### src/rtl/cic_comp_pkg.sv
// Shared constants and types for the CIC compensation FIR.
package cic_comp_pkg;

    localparam int NTAPS     = 7;
    localparam int SHIFT     = 5;
    localparam int ACC_EXTRA = 8;   // accumulator is DW + ACC_EXTRA bits
    localparam int COEF_W    = 6;
    localparam int IDX_W     = 3;

    // Symmetric taps, sum = 32 = 2**SHIFT, so DC gain is 1 after the shift.
    localparam logic signed [COEF_W-1:0] COEF [NTAPS] = '{
        -6'sd1, 6'sd0, 6'sd9, 6'sd16, 6'sd9, 6'sd0, -6'sd1
    };

    typedef enum logic [1:0] {
        IDLE  = 2'd0,
        MAC   = 2'd1,
        ROUND = 2'd2
    } fir_state_t;

    // Coefficient lookup that returns zero past the last tap.
    function automatic logic signed [COEF_W-1:0] coef_at(input logic [IDX_W-1:0] i);
        if (i < IDX_W'(NTAPS)) begin
            return COEF[i];
        end
        return '0;
    endfunction

endpackage

### src/rtl/cic_comp_rndsat.sv
// Round-half-up arithmetic shift by SHIFT, then clamp to the signed DW range.
module cic_comp_rndsat
    import cic_comp_pkg::*;
#(
    parameter int DW = 16
) (
    input  logic signed [DW+ACC_EXTRA-1:0] acc,
    output logic signed [DW-1:0]           dout
);

    localparam int AW = DW + ACC_EXTRA;
    localparam int BW = AW + 1;       // one guard bit so the rounding add cannot wrap
    localparam int SW = BW - SHIFT;

    localparam logic signed [BW-1:0] HALF    = BW'(2 ** (SHIFT - 1));
    localparam logic signed [SW-1:0] SAT_MAX = {{(SW - DW + 1){1'b0}}, {(DW - 1){1'b1}}};
    localparam logic signed [SW-1:0] SAT_MIN = {{(SW - DW + 1){1'b1}}, {(DW - 1){1'b0}}};

    logic signed [BW-1:0] biased;
    logic signed [SW-1:0] shifted;

    // Add half an LSB, drop SHIFT bits (floor), then saturate.
    always_comb begin
        biased  = BW'(acc) + HALF;
        shifted = biased[BW-1:SHIFT];
        if (shifted > SAT_MAX) begin
            dout = SAT_MAX[DW-1:0];
        end else if (shifted < SAT_MIN) begin
            dout = SAT_MIN[DW-1:0];
        end else begin
            dout = shifted[DW-1:0];
        end
    end

endmodule

### src/rtl/cic_comp_fir.sv
// 7-tap symmetric compensation FIR behind the CIC decimator.
// One serial MAC per tap: accept in IDLE, seven MAC cycles, one ROUND cycle.
//
// Handshake: in_valid is a one-cycle strobe with no back-pressure. A strobe
// seen in IDLE is accepted on that edge; a strobe seen while busy is dropped,
// leaves the delay line and accumulator untouched, and sets the sticky
// overrun flag. out_valid is a one-cycle strobe; data_out holds between
// strobes.
module cic_comp_fir
    import cic_comp_pkg::*;
#(
    parameter int DW = 16
) (
    input  logic                 clk,
    input  logic                 reset,
    input  logic                 in_valid,
    input  logic signed [DW-1:0] data_in,
    input  logic                 ovr_clr,
    output logic signed [DW-1:0] data_out,
    output logic                 out_valid,
    output logic                 busy,
    output logic                 overrun,
    output fir_state_t           state_dbg
);

    localparam int ACC_W = DW + ACC_EXTRA;

    fir_state_t state_q;
    fir_state_t state_d;

    logic signed [DW-1:0]     tap_q [NTAPS];
    logic signed [ACC_W-1:0]  acc_q;
    logic [IDX_W-1:0]         idx_q;

    logic                     accept;
    logic                     drop;
    logic signed [DW-1:0]     tap_sel;
    logic signed [COEF_W-1:0] coef_sel;
    logic signed [ACC_W-1:0]  mac_term;
    logic signed [DW-1:0]     rnd_out;

    // State register.
    always_ff @(posedge clk) begin
        if (reset) begin
            state_q <= IDLE;
        end else begin
            state_q <= state_d;
        end
    end

    // Next-state logic plus accept/drop qualification of the input strobe.
    always_comb begin
        state_d = state_q;
        accept  = 1'b0;
        drop    = 1'b0;
        case (state_q)
            IDLE: begin
                if (in_valid) begin
                    accept  = 1'b1;
                    state_d = MAC;
                end
            end
            MAC: begin
                drop = in_valid;
                if (idx_q == IDX_W'(NTAPS - 1)) begin
                    state_d = ROUND;
                end
            end
            ROUND: begin
                drop    = in_valid;
                state_d = IDLE;
            end
            default: begin
                state_d = IDLE;
            end
        endcase
    end

    // Select the current tap and coefficient and form the product at full accumulator width.
    always_comb begin
        tap_sel  = '0;
        coef_sel = coef_at(idx_q);
        if (idx_q < IDX_W'(NTAPS)) begin
            tap_sel = tap_q[idx_q];
        end
        mac_term = ACC_W'(tap_sel) * ACC_W'(coef_sel);
    end

    // Delay line, accumulator and tap index.
    always_ff @(posedge clk) begin
        if (reset) begin
            for (int k = 0; k < NTAPS; k++) begin
                tap_q[k] <= '0;
            end
            acc_q <= '0;
            idx_q <= '0;
        end else if (accept) begin
            for (int k = NTAPS - 1; k > 0; k--) begin
                tap_q[k] <= tap_q[k-1];
            end
            tap_q[0] <= data_in;
            acc_q    <= '0;
            idx_q    <= '0;
        end else if (state_q == MAC) begin
            acc_q <= acc_q + mac_term;
            idx_q <= idx_q + 1'b1;
        end
    end

    cic_comp_rndsat #(
        .DW (DW)
    ) u_rndsat (
        .acc  (acc_q),
        .dout (rnd_out)
    );

    // Output register: capture the rounded result in ROUND, pulse out_valid once.
    always_ff @(posedge clk) begin
        if (reset) begin
            data_out  <= '0;
            out_valid <= 1'b0;
        end else begin
            out_valid <= (state_q == ROUND);
            if (state_q == ROUND) begin
                data_out <= rnd_out;
            end
        end
    end

    // Sticky overrun flag; a drop in the same cycle as a clear keeps it set.
    always_ff @(posedge clk) begin
        if (reset) begin
            overrun <= 1'b0;
        end else if (drop) begin
            overrun <= 1'b1;
        end else if (ovr_clr) begin
            overrun <= 1'b0;
        end
    end

    assign busy      = (state_q != IDLE);
    assign state_dbg = state_q;

endmodule

### config.mk
export PLATFORM = ihp-sg13g2
export DESIGN_NAME = cic_comp_fir
export DESIGN_NICKNAME = d
export VERILOG_FILES = /design/src/rtl/cic_comp_pkg.sv /design/src/rtl/cic_comp_rndsat.sv /design/src/rtl/cic_comp_fir.sv
export SDC_FILE = /design/constraint.sdc
export NUM_CORES = 1
export LEC_CHECK = 0
export BUFFER_PORTS_ARGS = -buffer_cell sg13g2_buf_2
export CAP_MARGIN = 15
export CELL_PAD_IN_SITES_DETAIL_PLACEMENT = 1
export CELL_PAD_IN_SITES_GLOBAL_PLACEMENT = 2
export CORE_MARGIN = 20
export CORE_UTILIZATION = 44
export CTS_BUF_LIST = sg13g2_buf_16
export DETAILED_ROUTE_END_ITERATION = 10
export HOLD_SLACK_MARGIN = 0.02
export PLACE_DENSITY_LB_ADDON = 0.1
export SETUP_SLACK_MARGIN = 0.1
export SLEW_MARGIN = 20
export SYNTH_ARGS = -nofsm -noshare
export SYNTH_HDL_FRONTEND = slang
export SYNTH_SLANG_ARGS = --single-unit
### constraint.sdc
create_clock -name clk -period 8 [get_ports clk]
set_clock_uncertainty 0.1 [all_clocks]
set_input_delay 1.6 -clock clk [delete_from_list [all_inputs] [get_ports clk]]
set_output_delay 1.6 -clock clk [all_outputs]
set_load 0.02 [all_outputs]
==> qor.csv, run 1 <==
metric,value,unit
violated checks,max-fanout violations,
TritonCTS clock tree,built,
TritonCTS sink count,162,
number of buffers inserted by post-CTS setup repair,0,
top flip-flop cell by instance count after synthesis,sg13g2_dfrbpq_1,
LEAKAGE,1520,nW
Tapcell Cnt,0,
total power per unit cell area,141,nW/um^2
Rel. slew slack,77.3,%
depth of the CTS H-tree,5,
worst path arrival time,4.75,ns
share of layout cells above drive strength 1,5.53,%
count of warnings emitted by yosys,2,
Die Span Y,269,um
Synth Area per Inst,13.7,sq um
post-synthesis instance area,23000,sq um
Initial Utilization,45.2,%
sequential-to-total area share from yosys stat,34.5,%
number of antenna violations at the first check in global routing,0,
NumNets Final,1884,
part of the power in combinational logic,33.7,%
"Distinct cells, synth",39,
crit-path max FO,8,
period utilization,58.7,%
post-cts gate resize count,0,
count of nets left with antenna violations after detail routing,0,
Metal4 Wirelength,1020,um
Port Buffers,40,
area growth from synthesis to layout,12.5,%
WP data required,8.05,ns
launching element type of the critical path,flip-flop,
Die Span X,269,um
number of setup violations in the final report,0,
clock transition at the registers of the reported paths,0.02,ns
vias per cell,6.11,
placer congestion estimate,0.474,
Post-Syn Instances,1679,
FF-to-FF setup slack,3.30,ns
Psw,1.10,mW
global-route wire length before repair,77400,um
setup TNS after final layout,0,ns
Global Route Usage Sum,8.79,%
Clk pwr share,34.1,%
Worst-Skew Late Latency,0.29,ns
number of placed I/O pins,41,
vias after detailed routing,11383,
internal power summed over all cells,2.55,mW
deepest clock path buffer count,3,
actual slew at the worst max-slew pin,0.568,ns
hold buffer count at CTS,0,
DRT Metal2 WL,26300,um
count of max-cap constraint violations,0,
total length of routed wires,48700,um
wire length per cell,26.1,um
Root Buffer,sg13g2_buf_16,
post-layout utilization of the core,50.8,%
"Min Clock Period, post-route",4.70,ns
Setup crit end kind,flip-flop,
Seq pwr share,32.3,%
result of the run,"finished, violations left",
count of state elements after synthesis,162,
pin count of the biggest net entering global routing,17,
proportion of total power due to net switching,30.1,%
residual DRC count,0,
path type of the worst setup path,reg -> reg,
Peak VDD IR,7730,uV
GRT overflow,0,
Die Footprint,72200,sq um
dpl hpwl,37000,um
highest metal layer with signal wires,Metal4,
area of the core,51000,sq um
WL Metal3,21400,um
number of max-fanout violations in the final report,1,
RSZ-0062 raised after global routing,no,
number of slew-limit violations in the final report,0,
detailed-router iteration count before antenna repair,4,
clock buffers created by TritonCTS,49,
final hold violations,0,
type of the worst min-delay path,reg -> reg,
drt first-iter violations,435,
via count of the first global-routing pass,11923,
antenna fix cells,0,
top achievable clock speed,0.213,GHz
row count,59,
synth_stat cells, types with 5 or more instances:
library cell	instances	share of area, %
sg13g2_xor2_1	35	2.2
sg13g2_mux4_1	7	1.2
sg13g2_nor4_1	7	0.33
sg13g2_nand3_1	50	2.0
sg13g2_or3_1	9	0.50
sg13g2_nor2_1	135	4.3
sg13g2_and2_1	38	1.5
sg13g2_nand4_1	14	0.66
sg13g2_inv_1	153	3.6
sg13g2_nand2b_1	26	1.0
sg13g2_or4_1	5	0.32
sg13g2_nor3_1	51	2.0
sg13g2_buf_2	43	1.7
sg13g2_buf_8	9	0.92
sg13g2_and3_1	11	0.61
sg13g2_nand2_1	139	4.4
sg13g2_nor2b_1	21	0.83
sg13g2_o21ai_1	106	4.2
sg13g2_or2_1	22	0.87
sg13g2_buf_1	111	3.5
sg13g2_a21o_1	33	1.8
sg13g2_a221oi_1	24	1.5
sg13g2_mux2_1	46	3.6
sg13g2_a21oi_1	107	4.2
sg13g2_a22oi_1	140	6.6
sg13g2_xnor2_1	138	8.7
sg13g2_dfrbpq_1	162	34
sg13g2_buf_4	14	0.88
layer usage:
metal / track usage, % / up-vias
Metal1: - / 5970
Metal2: 21.9 / 5268
Metal3: 14.0 / 145
Metal4: 0 / 0
Metal5: 0 / -
per-stage QoR:
stage / cell area, sq um / power, mW / hold slack [ns] / instances / worst slack (ns)
2_1_floorplan: 24200 / 2.24 / 0.188 / 1840 / 4.68
3_3_place_gp: 23700 / 2.37 / 0.191 / 1813 / 3.46
3_5_place_dp: 23700 / 2.40 / 0.196 / 1813 / 3.36
4_1_cts: 25900 / 3.67 / 0.202 / 1864 / 3.29
5_1_grt: 25900 / 3.84 / 0.181 / 1864 / 2.71
6_report: 25900 / 3.64 / 0.200 / 1864 / 3.30
path summary, 6_finish.rpt:
check	startpoint	end	cells after the start
max reg2reg	flip-flop	acc_q[23]$_SDFFE_PP0P_	25
max	flip-flop	acc_q[23]$_SDFFE_PP0P_	25
min reg2reg	data_out[15]$_SDFFE_PP0P_	data_out[15]$_SDFFE_PP0P_	2
min	data_out[15]$_SDFFE_PP0P_	data_out[15]$_SDFFE_PP0P_	2
area by class of cell:
cell class | count | area (sq um)
Timing Repair Buffer | 152 | 1180
Clock buffer | 49 | 2220
Fill cell | 3620 | 25100
Sequential cell | 162 | 7940
Tie cell | 162 | 1180
Inverter | 155 | 851
Clock inverter | 2 | 10.9
Multi-Input combinational cell | 1182 | 12500
worst max-delay path, stage by stage (launching register included):
cell and delay, ns:
sg13g2_dfrbpq_1 0.17, sg13g2_buf_1 0.22, sg13g2_buf_1 0.29, sg13g2_or2_1 0.20, sg13g2_nor2_1 0.10, sg13g2_nor3_1 0.39
sg13g2_buf_1 0.25, sg13g2_buf_1 0.17, sg13g2_nand2b_1 0.08, sg13g2_a221oi_1 0.22, sg13g2_or2_1 0.20, sg13g2_xnor2_1 0.24
sg13g2_nand2_1 0.09, sg13g2_a21oi_1 0.09, sg13g2_a22oi_1 0.12, sg13g2_o21ai_1 0.21, sg13g2_a21o_1 0.20, sg13g2_o21ai_1 0.09
sg13g2_nand4_1 0.10, sg13g2_nand4_1 0.23, sg13g2_nand3_1 0.11, sg13g2_nand3_1 0.24, sg13g2_nand2_1 0.08, sg13g2_nand4_1 0.17
sg13g2_and3_1 0.14, sg13g2_nor3_2 0.06
registers in the layout, indices dropped and copies added (netlist names), named ones only:
| signal | cells |
|---|---|
| state_dbg | 2 |
| tap_q | 112 |
| out_valid | 1 |
| idx_q | 3 |
| acc_q | 24 |
| overrun | 1 |
| data_out | 16 |
cell usage in the layout (no fill, tap or decap), types with 5 or more instances in the layout:
cell             count
sg13g2_a21oi_1     107
sg13g2_dfrbpq_1    162
sg13g2_nor2_1      135
sg13g2_buf_2        40
sg13g2_o21ai_1     106
sg13g2_a221oi_1     24
sg13g2_xnor2_1     138
sg13g2_mux4_1        7
sg13g2_or4_1         5
sg13g2_nand2_1     139
sg13g2_buf_16       49
sg13g2_buf_1       112
sg13g2_or3_1         9
sg13g2_nand2b_1     26
sg13g2_a21o_1       33
sg13g2_nand4_1      14
sg13g2_a22oi_1     140
sg13g2_nor4_1        7
sg13g2_xor2_1       35
sg13g2_or2_1        22
sg13g2_inv_1       155
sg13g2_nor2b_1      21
sg13g2_mux2_1       46
sg13g2_nand3_1      50
sg13g2_and2_1       38
sg13g2_nor3_1       51
sg13g2_and3_1       11
sg13g2_tiehi       162
cell families (layout without fill, tap and decap cells):
kind of cell | after synthesis | after routing | share of synthesized area [%]
and+or+nand+nor | 542 | 542 | 20.1
AOI/OAI and AO/OA | 414 | 414 | 18.6
buffers and inverters | 334 | 358 | 11.1
xor gates and xnor gates | 173 | 173 | 10.9
DFF | 162 | 162 | 34.5
muxes | 53 | 53 | 4.79
other | 1 | 162 | 0.0315
power by group through the flow:
stage | clock network (mW) | logic, mW | registers, mW
floorplan | 0 | 1.08 | 1.16
global placement | 0 | 1.18 | 1.18
detailed placement | 0 | 1.21 | 1.19
CTS | 1.26 | 1.23 | 1.18
global route | 1.30 | 1.36 | 1.18
finish | 1.24 | 1.23 | 1.18
Power figures use the tool's default switching activity.
==> inputs of run 2 (changes only) <==
- CORE_UTILIZATION: 44 -> 41
- clock period: 8 -> 4.4 ns (I/O delays scaled with it)
==> qor.csv, run 2 (synthesized netlist as in run 1, its figures left out) <==
metric,value,unit
result of the run,"finished, violations left",
violated checks,max-fanout violations,
startpoint of the worst hold path,overrun$_SDFFE_PP0P_,
largest stage delay on the critical path,0.25,ns
count of max-cap constraint violations,0,
"leading cell types in the layout, fill and taps excluded","sg13g2_tiehi (162), sg13g2_dfrbpq_1 (161), sg13g2_inv_1 (155)",
antenna fix cells,0,
most numerous cell on the critical path,sg13g2_nand4_1,
register containing the most flip-flops in the final layout,tap_q,
path type of the worst setup path,reg -> reg,
drt first-iter violations,458,
Tapcell Cnt,0,
share of layout cells above drive strength 1,7.76,%
Worst Path Buf+Inv,5,
Metal4 Wirelength,644,um
number of max-fanout violations in the final report,1,
Worst-Skew Late Latency,0.30,ns
launching element type of the critical path,flip-flop,
Metal2 track demand over resource,19.6,%
total power per unit cell area,252,nW/um^2
total length of routed wires,47600,um
worst path arrival time,3.99,ns
GRT overflow,0,
"Max stage delay cell, worst path",sg13g2_xnor2_1,
count of nets left with antenna violations after detail routing,0,
number of antenna violations at the first check in global routing,0,
number of slew-limit violations in the final report,0,
Finished Layout Cells,1920,
depth of the critical timing path with buffers and inverters included,26,
Global Route Usage Sum,8.06,%
vias per cell,5.92,
clock buffers created by TritonCTS,49,
row count,61,
WL Metal3,21400,um
final hold violations,0,
global-route wire length before repair,75400,um
"leading cell type in the layout, fill and taps excluded",sg13g2_tiehi,
number of setup violations in the final report,0,
RSZ-0062 raised after global routing,yes,
total placed cells including tap cells,1826,
crit-path max FO,8,
largest registers,"tap_q x112, acc_q x24, data_out x16",
Die Span X,277,um
Peak VDD IR,3520,uV
pin count of the biggest net entering global routing,17,
Root Buffer,sg13g2_buf_16,
hold worst-path end,overrun$_SDFFE_PP0P_,
TritonCTS sink count,162,
GR Util Metal3,13.2,%
max FFs per register,112,
FF-to-FF setup slack,0.46,ns
WP data required,4.45,ns
placer congestion estimate,0.471,
number of fill cells,3900,
area of the multi-input gates,12600,sq um
detailed-router iteration count before antenna repair,4,
Metal4 global-route usage,0.0168,%
family of cells with the greatest summed delay on the critical path,simple AND/OR/NAND/NOR gates,
setup TNS after final layout,0,ns
wire length per cell,24.8,um
clock transition at the registers of the reported paths,0.02,ns
Initial Utilization,42.2,%
deepest clock path buffer count,3,
Setup crit end kind,flip-flop,
cells on worst reg2reg path,26,
period utilization,89.6,%
Port Buffers,40,
area of the core,54600,sq um
Die Footprint,76700,sq um
Worst R2R End,acc_q[23]$_SDFFE_PP0P_,
vias after detailed routing,11362,
FF/Latch Area,7940,sq um
TritonCTS clock tree,built,
post-layout utilization of the core,48.6,%
worst slack on hold paths,0.194,ns
type of the worst min-delay path,reg -> reg,
via count of the first global-routing pass,11914,
number of placed I/O pins,41,
"Min Clock Period, post-route",3.94,ns
NumNets Final,1940,
depth of the CTS H-tree,5,
worst hold path stage count,2,
area growth from synthesis to layout,15.2,%
Top Usage Layer GRT,Metal2,
actual slew at the worst max-slew pin,0.533,ns
top achievable clock speed,0.254,GHz
residual DRC count,0,
LEAKAGE,1710,nW
Die Span Y,277,um
PnR Total Power,6.68,mW
dpl hpwl,36800,um
Rel. slew slack,78.7,%
DRT Metal2 WL,25600,um
## run 2: worst register-to-register path: cells and delay by family, from the launching register on
kind | cells | stage delay, ns
AND/OR/NAND/NOR | 12 | 1.53
buffers and inverters | 5 | 0.59
XOR/XNOR | 2 | 0.40
flip-flops | 1 | 0.24
multiplexers | 2 | 0.32
AO/OA/AOI/OAI | 5 | 0.62
## run 2: layout make-up
class / instances / area share (%)
Inverter: 155 / 3.21
Timing Repair Buffer: 208 / 6.60
Multi-Input combinational cell: 1182 / 47.4
Sequential cell: 162 / 29.9
Tie cell: 162 / 4.43
Clock inverter: 2 / 0.0411
Clock buffer: 49 / 8.38
## run 2: stage by stage
| step | area [sq um] | setup slack (ns) |
|---|---|---|
| 6_report | 26500 | 0.459 |
| 5_1_grt | 26500 | 0.0751 |
| 4_1_cts | 26000 | 0.121 |
| 3_5_place_dp | 23800 | 0.0764 |
| 3_3_place_gp | 23800 | 0.165 |
| 2_1_floorplan | 24200 | 1.08 |
## run 2: power by group
part | switching, mW | internal, mW | total, mW
Clock | 0.614 | 1.61 | 2.23
Combinational | 1.30 | 1.01 | 2.31
Sequential | 0.0573 | 2.08 | 2.14
Total | 1.97 | 4.71 | 6.68
## run 2: how the worst max path moves through the flow
stage,from,end
3_5_place_dp,flip-flop,acc_q[23]$_SDFFE_PP0P_
4_1_cts,flip-flop,acc_q[23]$_SDFFE_PP0P_
2_1_floorplan,flip-flop,acc_q[21]$_SDFFE_PP0P_
5_1_grt,flip-flop,acc_q[23]$_SDFFE_PP0P_
3_3_place_gp,flip-flop,acc_q[23]$_SDFFE_PP0P_
6_report,flip-flop,acc_q[23]$_SDFFE_PP0P_
## run 2: what timing repair did
action / 4_1_cts / 5_1_grt
setup buffers: 1 / 42
gates resized for setup: 2 / 22
setup endpoints to repair: 4 / 11
gates cloned: 0 / 0
pin swaps: 1 / 24
hold buffers: 0 / 0
## run 2: routing by layer
layer   vias to the layer above  part of all wire, %
Metal2                     5170                   54
Metal4                        0                  1.4
Metal1                     6100                    -
Metal3                       92                   45
Metal5                        -                    0
